$ cat src/rtl/imem_responder.sv
// imem_responder: instruction-memory responder for the fetch stage.
// Accepts one PC request at a time, returns the addressed 32-bit word after
// WAIT_STATES cycles, and flags misaligned / out-of-range PCs with NOP_WORD.
// A word-write program-load port fills the memory in any state.
// Optional feature macro: IMEM_RESP_PC_EN adds resp_pc (PC paired with resp).
module imem_responder #(
  parameter int          DEPTH       = 16,
  parameter int          WAIT_STATES = 1,
  parameter logic [31:0] NOP_WORD    = 32'h00000013
) (
  input  logic                     clock,
  input  logic                     reset,
  input  logic                     req_valid,
  output logic                     req_ready,
  input  logic [31:0]              req_pc,
  output logic                     resp_valid,
  input  logic                     resp_ready,
  output logic [31:0]              resp_instr,
  output logic                     resp_fault,
`ifdef IMEM_RESP_PC_EN
  output logic [31:0]              resp_pc,
`endif
  input  logic                     flush,
  input  logic                     prog_we,
  input  logic [$clog2(DEPTH)-1:0] prog_addr,
  input  logic [31:0]              prog_data
);

  localparam int AW = $clog2(DEPTH);

  localparam logic [1:0] ST_IDLE = 2'd0;
  localparam logic [1:0] ST_WAIT = 2'd1;
  localparam logic [1:0] ST_RESP = 2'd2;

  // Counter preload: the WAIT state is left when the counter reads zero,
  // so WAIT_STATES cycles of latency need a preload of WAIT_STATES-1.
  localparam logic [3:0] WAIT_LOAD = (WAIT_STATES > 0) ? 4'(WAIT_STATES - 1) : 4'd0;

  // A PC faults when it is not word aligned or lies beyond the memory,
  // so high addresses never alias onto low words.
  function automatic logic addr_fault(input logic [31:0] pc);
    logic misaligned;
    logic out_of_range;
    misaligned   = (pc[1:0] != 2'b00);
    out_of_range = (pc[31:AW+2] != {(30-AW){1'b0}});
    addr_fault   = misaligned || out_of_range;
  endfunction

  logic [31:0] mem_q [DEPTH];

  logic [1:0]  state_q,  state_d;
  logic [3:0]  cnt_q,    cnt_d;
  logic        valid_q,  valid_d;
  logic [31:0] instr_q,  instr_d;
  logic        fault_q,  fault_d;
`ifdef IMEM_RESP_PC_EN
  logic [31:0] pc_q,     pc_d;
`endif

  logic          accept_s;
  logic [AW-1:0] rd_idx_s;
  logic [31:0]   rd_word_s;
  logic          rd_fault_s;

  // Program-load port; memory is deliberately untouched by reset and the
  // write happens even while a flush is in progress.
  always_ff @(posedge clock) begin
    if (prog_we) begin
      mem_q[prog_addr] <= prog_data;
    end
  end

  // Request-side handshake and read-port decode.
  always_comb begin
    req_ready  = (state_q == ST_IDLE) || ((state_q == ST_RESP) && resp_ready);
    accept_s   = req_valid && req_ready && !flush;
    rd_idx_s   = req_pc[AW+1:2];
    rd_word_s  = mem_q[rd_idx_s];
    rd_fault_s = addr_fault(req_pc);
  end

  // Next-state logic: flush beats everything, then a new acceptance, then
  // the per-state progression (wait countdown, response handshake).
  always_comb begin
    state_d = state_q;
    cnt_d   = cnt_q;
    valid_d = valid_q;
    instr_d = instr_q;
    fault_d = fault_q;
`ifdef IMEM_RESP_PC_EN
    pc_d    = pc_q;
`endif
    if (flush) begin
      state_d = ST_IDLE;
      cnt_d   = 4'd0;
      valid_d = 1'b0;
    end else if (accept_s) begin
      // The read uses the pre-edge memory, so a same-edge prog write to the
      // same index is not visible in the captured word.
      if (rd_fault_s) begin
        instr_d = NOP_WORD;
        fault_d = 1'b1;
      end else begin
        instr_d = rd_word_s;
        fault_d = 1'b0;
      end
`ifdef IMEM_RESP_PC_EN
      pc_d    = req_pc;
`endif
      if (WAIT_STATES == 0) begin
        state_d = ST_RESP;
        cnt_d   = 4'd0;
        valid_d = 1'b1;
      end else begin
        state_d = ST_WAIT;
        cnt_d   = WAIT_LOAD;
        valid_d = 1'b0;
      end
    end else begin
      case (state_q)
        ST_IDLE: begin
          state_d = ST_IDLE;
          valid_d = 1'b0;
        end
        ST_WAIT: begin
          if (cnt_q == 4'd0) begin
            state_d = ST_RESP;
            valid_d = 1'b1;
          end else begin
            cnt_d   = cnt_q - 4'd1;
            valid_d = 1'b0;
          end
        end
        ST_RESP: begin
          if (resp_ready) begin
            state_d = ST_IDLE;
            valid_d = 1'b0;
          end else begin
            state_d = ST_RESP;
            valid_d = 1'b1;
          end
        end
        default: begin
          state_d = ST_IDLE;
          cnt_d   = 4'd0;
          valid_d = 1'b0;
        end
      endcase
    end
  end

  // State and response holding registers with asynchronous active-low reset.
  always_ff @(posedge clock or negedge reset) begin
    if (!reset) begin
      state_q <= ST_IDLE;
      cnt_q   <= 4'd0;
      valid_q <= 1'b0;
      instr_q <= 32'd0;
      fault_q <= 1'b0;
    end else begin
      state_q <= state_d;
      cnt_q   <= cnt_d;
      valid_q <= valid_d;
      instr_q <= instr_d;
      fault_q <= fault_d;
    end
  end

`ifdef IMEM_RESP_PC_EN
  // Captured request PC travelling with the response.
  always_ff @(posedge clock or negedge reset) begin
    if (!reset) begin
      pc_q <= 32'd0;
    end else begin
      pc_q <= pc_d;
    end
  end

  assign resp_pc = pc_q;
`endif

  assign resp_valid = valid_q;
  assign resp_instr = instr_q;
  assign resp_fault = fault_q;

endmodule

$ cat config.mk
export PLATFORM = asap7
export DESIGN_NAME = imem_responder
export DESIGN_NICKNAME = d
export VERILOG_FILES = /design/src/rtl/imem_responder.sv
export SDC_FILE = /design/constraint.sdc
export NUM_CORES = 1
export LEC_CHECK = 0
export CELL_PAD_IN_SITES_DETAIL_PLACEMENT = 0
export CELL_PAD_IN_SITES_GLOBAL_PLACEMENT = 1
export CORE_MARGIN = 3
export CORE_UTILIZATION = 40
export CORNER = WC
export CTS_CLUSTER_DIAMETER = 5
export DETAILED_ROUTE_END_ITERATION = 10
export DONT_BUFFER_PORTS = 1
export PLACE_DENSITY = 0.64
export SLEW_MARGIN = 5
export SYNTH_ARGS = -nofsm -noshare
export SYNTH_HDL_FRONTEND = slang
export SYNTH_SLANG_ARGS = --single-unit
$ cat constraint.sdc
# times in ps, capacitances in fF
create_clock -name clock -period 575 [get_ports clock]
set_input_delay 143.75 -clock clock [delete_from_list [all_inputs] [get_ports clock]]
set_output_delay 143.75 -clock clock [all_outputs]
set_load 5 [all_outputs]
* After elaboration in Yosys (flattened, before gate mapping)
Memory sizes are Yosys's and may differ from the RTL's.
Index checks and enable logic that the tools add are counted.
** Cells by class
- Add/subtract/negate cells :: 1
- Equality and inequality tests :: 5
- Muxes and demuxes :: 18
- Bitwise operators :: 1
- Reduce and logical (&&, ||, !) cells :: 13
** Operators by type and width (number)
- 2-to-1 mux 32 bit :: 1
- nonzero test 26 bit :: 1
- 2-to-1 mux 4 bit :: 3
- 2-to-1 mux 2 bit :: 4
- != test 4 bit (second input constant) :: 2
- one-hot mux 4 bit (2 select lines) :: 1
- 2-to-1 mux 1 bit :: 7
- zero test 4 bit :: 1
- one-hot mux 2 bit (2 select lines) :: 1
- AND reduction 2 bit :: 2
- subtractor 4 x 1 -> 4 bit (second input constant) :: 1
- logical AND 1 bit :: 3
- != test 3 x 1 -> 1 bit (second input constant) :: 1
- == test 2 x 1 -> 1 bit (second input constant) :: 1
- == test 2 bit (second input constant) :: 1
- zero test 2 bit :: 1
- logical OR 1 bit :: 2
- one-hot mux 1 bit (2 select lines) :: 1
- nonzero test 2 bit :: 1
- OR reduction 2 bit :: 1
- zero test 1 bit :: 1
- NOT 1 bit :: 1
** Storage, ports and cells
- Register bits :: 40
- RAM bits :: 512
- Bits of input ports :: 74
- Output and inout port bits :: 35
- Logic and storage cells :: 44
- Memories kept :: 1
** Memory list
- mem_q :: depth 16, bits a word 32, read ports 1, clocked after memory_dff 0, write ports 1, RTL line 49 : logic [31:0] mem_q [DEPTH];

* Logic depth before layout (Yosys ltp)
Gate-level depths: netlist of the first run.
- Depth in word-level cells :: 7
- Mapped depth :: 9

* Worst setup path before layout of the first run
Ideal clock, no wire load.
- Path type :: in2reg
- From :: in req_pc[26]
- To :: reg instr_q[18] (netlist: resp_instr[18])
- Library setup time :: 33.0 ps
- Data arrival time :: 467.9 ps
- Setup slack :: 74.1 ps
- Cell stages on the path :: 8
- Path buffers :: 3
- Cell sequence :: OR4x1 > OR5x1 > NOR3x1 > AND2x2 > BUFx3 > BUFx6f > AO32x1 > BUFx3
** On the way
- Cells in the longest elaborated chain, start to end :: 3
** Ends and longest elaborated chain
- from (decl) :: RTL line 15 : input logic [31:0] req_pc,
- nonzero test 26 bit :: RTL line 45 : out_of_range = (pc[31:AW+2] != {(30-AW){1'b0}});
- logical OR 1 bit :: RTL line 46 : addr_fault = misaligned || out_of_range;
- 2-to-1 mux 32 bit :: RTL line 100 : if (rd_fault_s) begin
- to (signal assigned) :: RTL line 164 : instr_q <= instr_d;
- to (decl) :: RTL line 54 : logic [31:0] instr_q, instr_d;
Every way passes these cells.
A chain may end at the register's enable or synchronous reset.

* Worst setup path after layout of the first run
- From :: in req_pc[2]
- To :: reg instr_q[6] (netlist: resp_instr[6])
** On the way
- Cells in the longest elaborated chain, start to end :: 2
** Ends and longest elaborated chain (RTL line)
- memory (16 x 32 bit)
- 2-to-1 mux 32 bit :: 100
Every way passes these cells.

==> qor.json, run 1 <==
{
  "cts": {
    "clk_pin_slew_ps": 17,
    "cts-buffers-inserted": 86,
    "ctsLongestPathBuffers": 3,
    "clk-insertion-delay-late_ps": 150,
    "clock_root_cell": "BUFx8_ASAP7_75t_R",
    "cts_max_level": 3,
    "cts_tree": "built",
    "cts_sinks": 552
  },
  "die": {
    "area_of_the_core_um2": 895,
    "fp.dieArea_um2": 1310,
    "dieWidth_um": 36.2,
    "initial_core_util_pct": 40.7,
    "std_cell_rows": 110,
    "floorplan.die.height_um": 36.2,
    "top_level_ports": 109
  },
  "drt": {
    "route.detailed.wl_per_inst_um": 3.01,
    "routed-via-count": 24400,
    "drc_errors": 0,
    "detail_route.first_pass.iterations": 4,
    "drt_first_iter_violations": 663,
    "wl_um": 9410,
    "drt.antenna.violating_nets": 0,
    "vias_per_cell": 7.80
  },
  "place": {
    "portBuffers": 0,
    "weighted_congestion_at_the_end_of_routability_driven_global_placement": 0.548,
    "placedCellCount": 2921,
    "hpwlAfterDp_um": 5390,
    "dpl_cell_area_um2": 360
  },
  "logic_synthesis": {
    "ys_seq_elements": 552,
    "async_reset_ff_share_pct": 7.25,
    "synthDistinctLibCells": 34,
    "synthCells": 2812,
    "yosys_warnings": 1,
    "ys_dominant_reg_cell": "DFFHQNx1_ASAP7_75t_R",
    "register_area_share_after_synthesis_pct": 45.1,
    "syn_avg_cell_area_um2": 0.130,
    "mappedNetlistArea_um2": 365
  },
  "timing": {
    "timing.final.crit_period_ps": 520,
    "skew_ps": 15.3,
    "max_slew.worst_pin.slew_ps": 255,
    "timing.final.max_slew_violations": 0,
    "rsz0062_at_grt": "no",
    "post-route-period-util_pct": 90.4,
    "timing.slew.headroom_pct": 20.4,
    "report.final.hold_viol_count": 0,
    "fmax_ghz": 1.92,
    "setup-violations-final": 0
  },
  "run_status": {
    "outcome": "completed"
  },
  "critical_path": {
    "most_used_cell_cp": "BUFx24_ASAP7_75t_R",
    "critical_path_arrival_ps": 646,
    "timing.rr.start": "state_q[0]",
    "cp-start-kind": "primary input",
    "largest_stage_delay_on_the_critical_path_ps": 75,
    "cp_slowest_cell": "BUFx24_ASAP7_75t_R",
    "crit-reg2reg-capture": "resp_instr[14]",
    "cp-startpoint": "req_pc[2]",
    "reg2regPathDepth": 5,
    "timing.critical_path.required_ps": 701,
    "r2r_setup_slack_ps": 115,
    "worstSetupEndpointType": "flop",
    "path_class": "in2reg",
    "critical_path.max_fanout": 146,
    "timing.critical_path.cells": "BUFx24 > BUFx24 > INVx6 > BUFx6f > NAND2x1 > OA211x2 > OR4x1 > AO32x1"
  },
  "worst_hold_path": {
    "whs_path_depth": 1,
    "hold_class": "in2reg",
    "worst_hold_path.endpoint": "mem_q[2][18]",
    "hold_path.startpoint": "prog_data[18]"
  },
  "finish": {
    "mostFrequentLayoutCell": "AO21x1_ASAP7_75t_R",
    "synthToLayoutAreaGrowth_pct": 10.4,
    "final_cell_count_no_fill": 3129,
    "design.final.nets": 2854,
    "cell_area_after_layout_um2": 403,
    "final_cell_mix": "AO21x1_ASAP7_75t_R, NOR2x1_ASAP7_75t_R, DFFHQNx1_ASAP7_75t_R, NAND2x1_ASAP7_75t_R, INVx1_ASAP7_75t_R",
    "antennaDiodeCount": 0,
    "drive_above_1_share_pct": 21.6,
    "final_core_util_pct": 45.0
  },
  "pwr": {
    "power.leakage_nw": 4530,
    "vdd_ir_drop_max_v": 0.00323,
    "totalPowerFinal_mw": 3.45,
    "pwr_density_cell_nw_per_um2": 8570
  },
  "global_route": {
    "grt_pass1_wl_um": 13300,
    "grt_pass1_vias": 21600,
    "grt_max_degree": 147,
    "grt.overflow.total": 0,
    "grt_usage_pct": 8.16
  },
  "flow_run": {
    "cap_violations": 0
  }
}
## registers in the layout, indices dropped and copies added (netlist names)
name / flops
cnt_q: 4
resp_valid: 1
resp_fault: 1
resp_instr: 32
mem_q: 512
state_q: 2
## per-layer routing
metal / part of all wire, % / vias up / GRT usage (%) / routed length, µm
M1: - / 9270 / - / -
M2: 42 / 13700 / 19.0 / 3970
M3: 46 / 1171 / 16.1 / 4350
M4: 8.5 / 221 / 2.69 / 802
M5: 3.0 / 0 / 1.95 / 283
M6: 0 / 0 / 0 / 0
M7: 0 / - / 0 / 0
## stage by stage
stage               setup TNS [ps]  hold WS (ps)  setup slack, ps
floorplan                        0          81.6             74.1
global placement             -1480          85.3            -59.0
detailed placement           -1566          87.3            -56.9
CTS                              0         0.331             86.6
global route                     0         -3.78             65.8
finish                           0          9.62             55.3
## repair_timing
action / CTS / global route
endpoints found under the hold margin: 310 / 80
setup buffers: 0 / 0
hold buffers: 28 / 19
## how the worst max path moves through the flow
stage | cells after the start | slack, ps | endpoint
2_1_floorplan | 8 | 74 | resp_instr[18]
3_3_place_gp | 8 | -59 | resp_instr[6]
3_5_place_dp | 8 | -57 | resp_instr[6]
4_1_cts | 1 | 87 | req_ready
5_1_grt | 8 | 66 | resp_instr[6]
6_report | 8 | 55 | resp_instr[6]
## critical path, delay by kind of cell
family	cells	cell delay (ps)
buf+inv	4	252
compound gates	2	101
simple gates	2	76
## layout make-up
class                      count  area [µm²]
clock inverter                31        4.18
tap                          276        8.05
fill                        4358         492
inverter                     193        8.57
timing repair buffer         117        11.9
multi-input combinational   1790         169
sequential                   552         164
tie                           40        1.75
clock buffer                 130        35.2
## synth_stat cells (2+ instances only)
master | instances | area (µm²)
OR2x2_ASAP7_75t_R | 37 | 3.24
OA21x2_ASAP7_75t_R | 39 | 3.98
BUFx2_ASAP7_75t_R | 212 | 15.5
AO221x1_ASAP7_75t_R | 3 | 0.437
AOI211x1_ASAP7_75t_R | 29 | 5.07
AND2x2_ASAP7_75t_R | 63 | 5.51
AOI22x1_ASAP7_75t_R | 3 | 0.437
OR3x1_ASAP7_75t_R | 25 | 2.19
AO32x1_ASAP7_75t_R | 29 | 3.38
AO21x1_ASAP7_75t_R | 560 | 49.0
AOI21x1_ASAP7_75t_R | 5 | 0.583
OA31x2_ASAP7_75t_R | 3 | 0.656
OR4x1_ASAP7_75t_R | 45 | 4.59
BUFx3_ASAP7_75t_R | 49 | 4.29
INVx1_ASAP7_75t_R | 192 | 8.40
NAND2x1_ASAP7_75t_R | 220 | 19.2
AO33x2_ASAP7_75t_R | 18 | 2.62
BUFx12f_ASAP7_75t_R | 11 | 2.89
AND3x1_ASAP7_75t_R | 12 | 1.05
AND4x1_ASAP7_75t_R | 4 | 0.408
OR5x1_ASAP7_75t_R | 2 | 0.233
OA211x2_ASAP7_75t_R | 173 | 20.2
DFFHQNx1_ASAP7_75t_R | 512 | 149
BUFx4f_ASAP7_75t_R | 2 | 0.233
BUFx6f_ASAP7_75t_R | 2 | 0.292
NOR2x1_ASAP7_75t_R | 515 | 45.1
DFFASRHQNx1_ASAP7_75t_R | 40 | 15.2
## power by group
group | switching (mW) | total, mW | internal [mW]
clock network | 0.480 | 1.52 | 1.04
logic | 0.214 | 0.560 | 0.344
registers | 0.153 | 1.37 | 1.22
## logic make-up (layout without fill, tap and decap cells)
family	Yosys count	after routing	synth area share [%]
AND/OR/NAND/NOR	926	926	22.5
AO/OA/AOI/OAI	864	864	23.7
flip-flops	552	552	45.1
buffers and inverters	469	471	8.67
other	1	40	0.0120
Note: power is estimated with default switching activity, not from simulation.
==> run 2, diff against run 1 <==
--- a/config.mk
+++ b/config.mk
@@ -14,6 +14,7 @@
 export DETAILED_ROUTE_END_ITERATION = 10
 export DONT_BUFFER_PORTS = 1
 export PLACE_DENSITY = 0.64
+export REMOVE_ABC_BUFFERS = 1
 export SLEW_MARGIN = 5
 export SYNTH_ARGS = -nofsm -noshare
 export SYNTH_HDL_FRONTEND = slang
==> run 2 against run 1 <==
Compared with the run above:
- largest cell class unchanged
- critical path type unchanged
- via count decreased by 1.7%
- clock skew grew 0.74 ps
- cell count about the same
- utilization grew 0.68 points
- highest routed layer unchanged
==> qor.json, run 2 (same netlist as run 1, synthesis figures left out) <==
{
  "run_status": {
    "outcome": "completed"
  },
  "finish": {
    "final_cell_mix": "AO21x1_ASAP7_75t_R, NOR2x1_ASAP7_75t_R, DFFHQNx1_ASAP7_75t_R, NAND2x1_ASAP7_75t_R, INVx1_ASAP7_75t_R",
    "nFillCells": {"value": 4303, "change": "-1.3%"},
    "design.final.nets": {"value": 2840, "change": "-0.49%"},
    "antennaDiodeCount": {"value": 0, "change": "unchanged"},
    "drive_above_1_share": {"value": 21.5, "unit": "%", "change": "-0.083 points"},
    "max_ffs_per_register": {"value": 512, "change": "unchanged"},
    "mostFrequentLayoutCell": "AO21x1_ASAP7_75t_R",
    "regMostFlops": "mem_q",
    "synthToLayoutAreaGrowth_pct": 12.1
  },
  "critical_path": {
    "cp_slowest_cell": "BUFx24_ASAP7_75t_R",
    "cpLargestDelayFamily": "buffers and inverters",
    "timing.critical_path.required": {"value": 705, "unit": "ps", "change": "+4 ps"},
    "path_class": "in2reg",
    "critical_path.max_fanout": {"value": 145, "change": "-0.68%"},
    "timing.critical_path.cells": "BUFx24 > INVx6 > BUFx6f > NAND2x1 > OA211x2 > OR4x1 > AO32x1",
    "critical_path_arrival": {"value": 617, "unit": "ps", "change": "-29 ps"},
    "cp_num_buf_inv": {"value": 3, "change": "-1"},
    "cp-start-kind": "primary input",
    "largest_stage_delay_on_the_critical_path": {"value": 87, "unit": "ps", "change": "+12 ps"},
    "worstSetupEndpointType": "flop"
  },
  "global_route": {
    "grt.overflow.total": {"value": 0, "change": "unchanged"},
    "grt_max_degree": {"value": 174, "change": "+18%"},
    "grt_pass1_vias": {"value": 21400, "change": "-0.92%"},
    "grt_usage": {"value": 7.71, "unit": "%", "change": "-0.45 points"},
    "grt_pass1_wl": {"value": 12700, "unit": "µm", "change": "-4.2%"}
  },
  "drt": {
    "detail_route.first_pass.iterations": {"value": 5, "change": "+1"},
    "drt_first_iter_violations": {"value": 519, "change": "-22%"},
    "wl": {"value": 8640, "unit": "µm", "change": "-8.1%"},
    "routed-via-count": {"value": 24000, "change": "-1.7%"},
    "vias_per_cell": {"value": 7.68, "change": "-1.6%"},
    "drt.antenna.violating_nets": {"value": 0, "change": "unchanged"},
    "route.detailed.wl_per_inst": {"value": 2.76, "unit": "µm", "change": "-8.0%"},
    "drc_errors": {"value": 0, "change": "unchanged"}
  },
  "timing": {
    "fin_hold_ws": {"value": 15.2, "unit": "ps", "change": "+5.58 ps"},
    "timing.final.crit_period": {"value": 486, "unit": "ps", "change": "-33.6 ps"},
    "skew": {"value": 16.1, "unit": "ps", "change": "+0.739 ps"},
    "max_slew.worst_pin.slew": {"value": 289, "unit": "ps", "change": "+34.2 ps"},
    "rsz0062_at_grt": "no",
    "post-route-period-util": {"value": 84.5, "unit": "%", "change": "-5.8 points"},
    "report.final.hold_viol_count": {"value": 0, "change": "unchanged"},
    "fmax": {"value": 2.06, "unit": "GHz", "change": "+6.9%"},
    "timing.slew.headroom": {"value": 9.69, "unit": "%", "change": "-11 points"},
    "timing.final.max_slew_violations": {"value": 0, "change": "unchanged"},
    "layout_setup_ws": {"value": 88.9, "unit": "ps", "change": "+33.6 ps"},
    "setup-violations-final": {"value": 0, "change": "unchanged"}
  },
  "cts": {
    "cts-hold-fix-buffers": {"value": 34, "change": "+21%"},
    "cts_max_level": {"value": 3, "change": "unchanged"},
    "cts-buffers-inserted": {"value": 96, "change": "+12%"},
    "clock_root_cell": "BUFx8_ASAP7_75t_R",
    "ctsLongestPathBuffers": {"value": 3, "change": "unchanged"},
    "clk-insertion-delay-late": {"value": 153, "unit": "ps", "change": "+3 ps"},
    "clk_pin_slew": {"value": 17, "unit": "ps", "change": "about the same"},
    "cts_sinks": {"value": 552, "change": "unchanged"},
    "cts_tree": "built",
    "postCtsSetupBuffers": {"value": 0, "change": "unchanged"}
  },
  "place": {
    "hpwlAfterDp": {"value": 4780, "unit": "µm", "change": "-11%"},
    "weighted_congestion_at_the_end_of_routability_driven_global_placement": {"value": 0.538, "change": "-2.0%"},
    "place_ws": {"value": 23.2, "unit": "ps", "change": "+80.2 ps"},
    "portBuffers": {"value": 0, "change": "unchanged"}
  },
  "flow_run": {
    "cap_violations": {"value": 0, "change": "unchanged"}
  },
  "die": {
    "fp.dieArea": {"value": 1310, "unit": "µm²", "change": "unchanged"},
    "initial_core_util": {"value": 40.7, "unit": "%", "change": "unchanged"},
    "top_level_ports": {"value": 109, "change": "unchanged"},
    "floorplan.die.height": {"value": 36.2, "unit": "µm", "change": "unchanged"},
    "std_cell_rows": {"value": 110, "change": "unchanged"},
    "dieWidth": {"value": 36.2, "unit": "µm", "change": "unchanged"},
    "area_of_the_core": {"value": 895, "unit": "µm²", "change": "unchanged"}
  },
  "pwr": {
    "power.leakage": {"value": 4630, "unit": "nW", "change": "+2.4%"},
    "pwr_density_cell": {"value": 9020, "unit": "nW/µm²", "change": "+5.2%"},
    "vdd_ir_drop_max": {"value": 0.00297, "unit": "V", "change": "-7.9%"}
  },
  "worst_hold_path": {
    "hold_class": "in2reg"
  }
}
run 2: final timing paths:
| kind | end | startpoint | slack, ps | depth (start not counted) |
|---|---|---|---|---|
| max in group asynchronous | resp_instr[31] | reset | 492 | 2 |
| worst max-delay path | resp_instr[14] | req_pc[2] | 89 | 7 |
| worst min-delay path | mem_q[1][6] | prog_data[6] | 15 | 3 |
| min in group asynchronous | cnt_q[3] | reset | 28 | 2 |
| worst max register to register | resp_instr[11] | state_q[0] | 100 | 5 |
| worst min register to register | cnt_q[3] | cnt_q[3] | 86 | 1 |
run 2: through the flow:
stage	power, mW	utilization [%]	std cells	cell area (µm²)	setup TNS [ps]
2_1_floorplan	1.87	-	2575	343	-25725
3_5_place_dp	1.93	40.0	2908	358	0
3_3_place_gp	1.92	40.0	2908	358	0
4_1_cts	3.70	45.6	3124	408	0
6_report	3.69	45.7	3126	409	0
5_1_grt	3.79	45.7	3126	409	0
run 2: layout make-up:
cell class	instances	area, µm²	area share, %
clock buffer	143	41.4	10.1
clock inverter	39	5.96	1.46
inverter	193	8.57	2.10
multi-input combinational	1790	169	41.2
sequential	552	164	40.2
tap	276	8.05	1.97
tie	40	1.75	0.428
timing repair buffer	93	10.0	2.45
run 2: metal layers:
metal	wire [µm]	GRT usage (%)	vias up
M7	0	0	-
M6	0	0	0
M3	3890	14.6	1172
M5	202	1.62	0
M2	3760	19.0	13400
M1	-	-	9253
M4	788	2.31	189
run 2: worst register-to-register path: stages (launching register included):
cell and delay [ps]:
DFFASRHQNx1_ASAP7_75t_R 114, OA21x2_ASAP7_75t_R 70, AND3x1_ASAP7_75t_R 76, AND2x2_ASAP7_75t_R 46, BUFx6f_ASAP7_75t_R 49, AO32x1_ASAP7_75t_R 75
run 2: power breakdown:
part	total [mW]	switching, mW	internal, mW
clock	1.76	0.520	1.23
combinational	0.557	0.212	0.343
sequential	1.37	0.152	1.22
==> run 3, diff against run 2 <==
--- a/config.mk
+++ b/config.mk
@@ -5,6 +5,7 @@
 export SDC_FILE = /design/constraint.sdc
 export NUM_CORES = 1
 export LEC_CHECK = 0
+export ABC_AREA = 1
 export CELL_PAD_IN_SITES_DETAIL_PLACEMENT = 0
 export CELL_PAD_IN_SITES_GLOBAL_PLACEMENT = 1
 export CORE_MARGIN = 3
==> constraint.sdc (replaced) <==
# times in ps, capacitances in fF
create_clock -name clock -period 490 [get_ports clock]
set_input_delay 122.5 -clock clock [delete_from_list [all_inputs] [get_ports clock]]
set_output_delay 122.5 -clock clock [all_outputs]
set_load 5 [all_outputs]
==> run 3 against run 2 <==
Compared with the run above:
- critical path depth down 5
- utilization down 0.41 points
- clock power up 9%
- non-clock buffer count up 47
- worst hold slack worse by 3.9 ps
- register-to-register slack worse by 62 ps
- count of clock-buffer cells in the layout down 16
- via count up 3.5%
- die area up 4.4%
- clock skew up 0.30 ps
- highest routed layer unchanged
==> qor.json, run 3 <==
{
  "drt": {
    "wl": {"value": 8910, "unit": "µm", "change": "+3.1%"},
    "m2Wirelength": {"value": 3980, "unit": "µm", "change": "+5.7%"},
    "drt_first_iter_violations": {"value": 440, "change": "-15%"},
    "wl_m4": {"value": 717, "unit": "µm", "change": "-9.0%"},
    "route.detailed.wl_per_inst": {"value": 2.69, "unit": "µm", "change": "-2.6%"},
    "detail_route.first_pass.iterations": {"value": 4, "change": "-1"},
    "drt.antenna.violating_nets": {"value": 0, "change": "unchanged"},
    "drc_errors": {"value": 0, "change": "unchanged"},
    "wl_m3": {"value": 4050, "unit": "µm", "change": "+4.2%"},
    "vias_per_cell": {"value": 7.51, "change": "-2.1%"},
    "top_signal_layer_used": "M5",
    "routed-via-count": {"value": 24800, "change": "+3.5%"}
  },
  "critical_path": {
    "critical_path_arrival": {"value": 343, "unit": "ps", "change": "-274 ps"},
    "timing.rr.start": "state_q[0]",
    "critical_path.max_fanout": {"value": 4, "change": "-97%"},
    "path_class": "reg2out",
    "r2r_setup_slack": {"value": 37, "unit": "ps", "change": "-62 ps"},
    "timing.critical_path.required": {"value": 368, "unit": "ps", "change": "-338 ps"},
    "cp-start-kind": "flop",
    "worstSetupEndpointType": "output pin",
    "crit-reg2reg-capture": "resp_instr[26]",
    "reg2regPathDepth": {"value": 7, "change": "+2"}
  },
  "finish": {
    "cell_area_after_layout": {"value": 427, "unit": "µm²", "change": "+4.5%"},
    "drive_above_1_share": {"value": 19.6, "unit": "%", "change": "-1.9 points"},
    "regMostFlops": "mem_q",
    "synthToLayoutAreaGrowth_pct": 11.3,
    "mostFrequentLayoutCell": "AO21x1_ASAP7_75t_R",
    "max_ffs_per_register": {"value": 512, "change": "unchanged"},
    "seqCellArea": {"value": 164, "unit": "µm²", "change": "unchanged"},
    "antennaDiodeCount": {"value": 0, "change": "unchanged"},
    "final_core_util": {"value": 45.3, "unit": "%", "change": "-0.41 points"},
    "nFillCells": {"value": 4567, "change": "+6.1%"},
    "design.final.nets": {"value": 3016, "change": "+6.2%"},
    "multi_input_gate_area_in_the_final_layout": {"value": 189, "unit": "µm²", "change": "+12%"},
    "final_cell_mix": "AO21x1_ASAP7_75t_R, NOR2x1_ASAP7_75t_R, DFFHQNx1_ASAP7_75t_R, OAI21x1_ASAP7_75t_R"
  },
  "place": {
    "dpl_cell_area": {"value": 380, "unit": "µm²", "change": "+6.0%"},
    "weighted_congestion_at_the_end_of_routability_driven_global_placement": {"value": 0.547, "change": "+1.7%"},
    "portBuffers": {"value": 0, "change": "unchanged"},
    "hpwlAfterDp": {"value": 5290, "unit": "µm", "change": "+11%"}
  },
  "cts": {
    "clk-insertion-delay-late": {"value": 153, "unit": "ps", "change": "about the same"},
    "cts_tree": "built",
    "clk_pin_slew": {"value": 16, "unit": "ps", "change": "about the same"},
    "postCtsSetupBuffers": {"value": 0, "change": "unchanged"},
    "cts-buffers-inserted": {"value": 93, "change": "-3.1%"},
    "cts_max_level": {"value": 3, "change": "unchanged"},
    "cts_sinks": {"value": 552, "change": "unchanged"},
    "ctsLongestPathBuffers": {"value": 3, "change": "unchanged"},
    "clock_root_cell": "BUFx8_ASAP7_75t_R"
  },
  "global_route": {
    "grt_usage": {"value": 7.69, "unit": "%", "change": "-0.016 points"},
    "grt_pass1_vias": {"value": 22600, "change": "+5.3%"},
    "grt_max_degree": {"value": 133, "change": "-24%"},
    "grt.overflow.total": {"value": 0, "change": "unchanged"},
    "grt_pass1_wl": {"value": 13300, "unit": "µm", "change": "+4.4%"}
  },
  "worst_hold_path": {
    "worst_hold_path.endpoint": "resp_instr[30]",
    "hold_class": "in2reg",
    "whs_path_depth": {"value": 4, "change": "+1"},
    "hold_path.startpoint": "req_pc[5]"
  },
  "logic_synthesis": {
    "register_area_share_after_synthesis": {"value": 42.8, "unit": "%", "change": "-2.3 points"},
    "ys_top_cells_by_area": "DFFHQNx1_ASAP7_75t_R, AO21x1_ASAP7_75t_R, NOR2x1_ASAP7_75t_R",
    "synthCells": {"value": 2921, "change": "+3.9%"},
    "ys_dominant_reg_cell": "DFFHQNx1_ASAP7_75t_R",
    "synth_top_cell_by_area": "DFFHQNx1_ASAP7_75t_R",
    "synth.top_cell.area_share": {"value": 38.9, "unit": "%", "change": "-2.0 points"},
    "yosys_warnings": {"value": 1, "change": "unchanged"},
    "synthDistinctLibCells": {"value": 28, "change": "-18%"},
    "mappedNetlistArea": {"value": 384, "unit": "µm²", "change": "+5.3%"},
    "async_reset_ff_share": {"value": 7.25, "unit": "%", "change": "unchanged"},
    "post_synth_most_frequent_cells": "AO21x1_ASAP7_75t_R, NOR2x1_ASAP7_75t_R, DFFHQNx1_ASAP7_75t_R",
    "syn_avg_cell_area": {"value": 0.131, "unit": "µm²", "change": "+1.3%"},
    "yosys.cell_count.top_type": "AO21x1_ASAP7_75t_R",
    "ys_seq_elements": {"value": 552, "change": "unchanged"}
  },
  "die": {
    "floorplan.die.height": {"value": 37.0, "unit": "µm", "change": "+2.2%"},
    "dieWidth": {"value": 37.0, "unit": "µm", "change": "+2.2%"},
    "area_of_the_core": {"value": 944, "unit": "µm²", "change": "+5.5%"},
    "std_cell_rows": {"value": 113, "change": "+2.7%"},
    "top_level_ports": {"value": 109, "change": "unchanged"},
    "fp.dieArea": {"value": 1370, "unit": "µm²", "change": "+4.4%"},
    "initial_core_util": {"value": 40.7, "unit": "%", "change": "-0.088 points"}
  },
  "pwr": {
    "comb_power_share": {"value": 16.2, "unit": "%", "change": "+1.1 points"},
    "swShare": {"value": 25.3, "unit": "%", "change": "+1.4 points"},
    "p_int": {"value": 3.14, "unit": "mW", "change": "+12%"},
    "vdd_ir_drop_max": {"value": 0.00388, "unit": "V", "change": "+30%"},
    "p_seq_share": {"value": 38.1, "unit": "%", "change": "+0.9 points"},
    "switching_power": {"value": 1.07, "unit": "mW", "change": "+21%"},
    "clock_group_share_of_total_power": {"value": 45.7, "unit": "%", "change": "-1.9 points"},
    "power.leakage": {"value": 4920, "unit": "nW", "change": "+6.2%"},
    "pwr_density_cell": {"value": 9850, "unit": "nW/µm²", "change": "+9.3%"}
  },
  "run_status": {
    "outcome": "completed"
  },
  "timing": {
    "report.final.hold_viol_count": {"value": 0, "change": "unchanged"},
    "timing.final.crit_period_ps": 465,
    "timing.slew.headroom": {"value": 8.77, "unit": "%", "change": "-0.92 points"},
    "max_slew.worst_pin.slew": {"value": 292, "unit": "ps", "change": "+2.93 ps"},
    "timing.final.max_slew_violations": {"value": 0, "change": "unchanged"},
    "post-route-period-util_pct": 95.0,
    "setup-violations-final": {"value": 0, "change": "unchanged"},
    "fmax_ghz": 2.15,
    "skew": {"value": 16.4, "unit": "ps", "change": "+0.300 ps"},
    "rsz0062_at_grt": "no"
  },
  "flow_run": {
    "cap_violations": {"value": 0, "change": "unchanged"}
  }
}
[run 3: changes by cell type in the layout (fill, tap and decap cells not counted), sizes merged, moves of 45 or more]
| cell | before | now |
|---|---|---|
| OA211 | 173 | 2 |
| OR4 | 45 | 0 |
| NAND2 | 220 | 137 |
| AOI21 | 5 | 137 |
| OA21 | 39 | 123 |
| OR2 | 37 | 117 |
| AO21 | 560 | 699 |
| NOR2 | 515 | 605 |
| INV | 223 | 125 |
| OAI21 | 1 | 166 |
[run 3: repair_timing]
action / 4_1_cts / 5_1_grt
endpoints found under the setup margin: 1 / 0
hold buffers: 40 / 2
endpoints found under the hold margin: 567 / 8
[run 3: power by group through the flow]
stage / sequential, mW / combinational [mW] / clock [mW]
floorplan: 1.61 / 0.615 / 0
global placement: 1.62 / 0.650 / 0
detailed placement: 1.62 / 0.656 / 0
CTS: 1.60 / 0.683 / 1.94
global route: 1.62 / 0.722 / 1.99
finish: 1.60 / 0.684 / 1.92
[run 3: through the flow]
stage	hold WS, ps	worst slack (ps)	instances	total power [mW]	setup TNS [ps]
5_1_grt	2.07	2.04	3306	4.33	0
6_report	11.2	24.5	3306	4.21	0
4_1_cts	0.273	12.4	3304	4.23	0
2_1_floorplan	83.0	-370	2707	2.22	-64180
3_5_place_dp	87.3	-42.1	3088	2.28	-1140
3_3_place_gp	86.5	-31.8	3088	2.27	-858
[run 3: critical path, stage by stage (launching register included)]
cell and delay, ps:
DFFASRHQNx1_ASAP7_75t_R 110, OAI21x1_ASAP7_75t_R 43, INVx2_ASAP7_75t_R 37
[run 3: cell type report]
type                       count  area share (%)
sequential                   552            38.5
clock inverter                49            1.72
inverter                      86           0.959
multi-input combinational   2029            44.3
timing repair buffer         140            3.58
tie                           40           0.409
tap                          283            1.93
clock buffer                 127            8.63
[run 3: logic make-up (layout without fill, tap and decap cells)]
| family | after synthesis | after routing | synth area share (%) |
|---|---|---|---|
| other | 1 | 40 | 0.0114 |
| flip-flops | 552 | 552 | 42.8 |
| AND/OR/NAND/NOR | 896 | 896 | 20.6 |
| AO/OA/AOI/OAI | 1133 | 1133 | 28.7 |
| buffers and inverters | 339 | 402 | 7.84 |
[run 3: worst max-delay path by stage]
stage,startpoint,endpoint,cells after the start
floorplan,resp_ready,resp_instr[10],6
global placement,req_pc[2],resp_instr[17],10
detailed placement,req_pc[2],resp_instr[17],10
CTS,state_q[0],req_ready,2
global route,state_q[0],req_ready,2
finish,state_q[0],req_ready,2
[run 3: metal layers]
layer / global-route usage, % / vias to the layer above
M6: 0 / 0
M4: 2.02 / 153
M5: 1.38 / 0
M2: 19.2 / 14000
M7: 0 / -
M1: - / 9661
M3: 14.7 / 1053
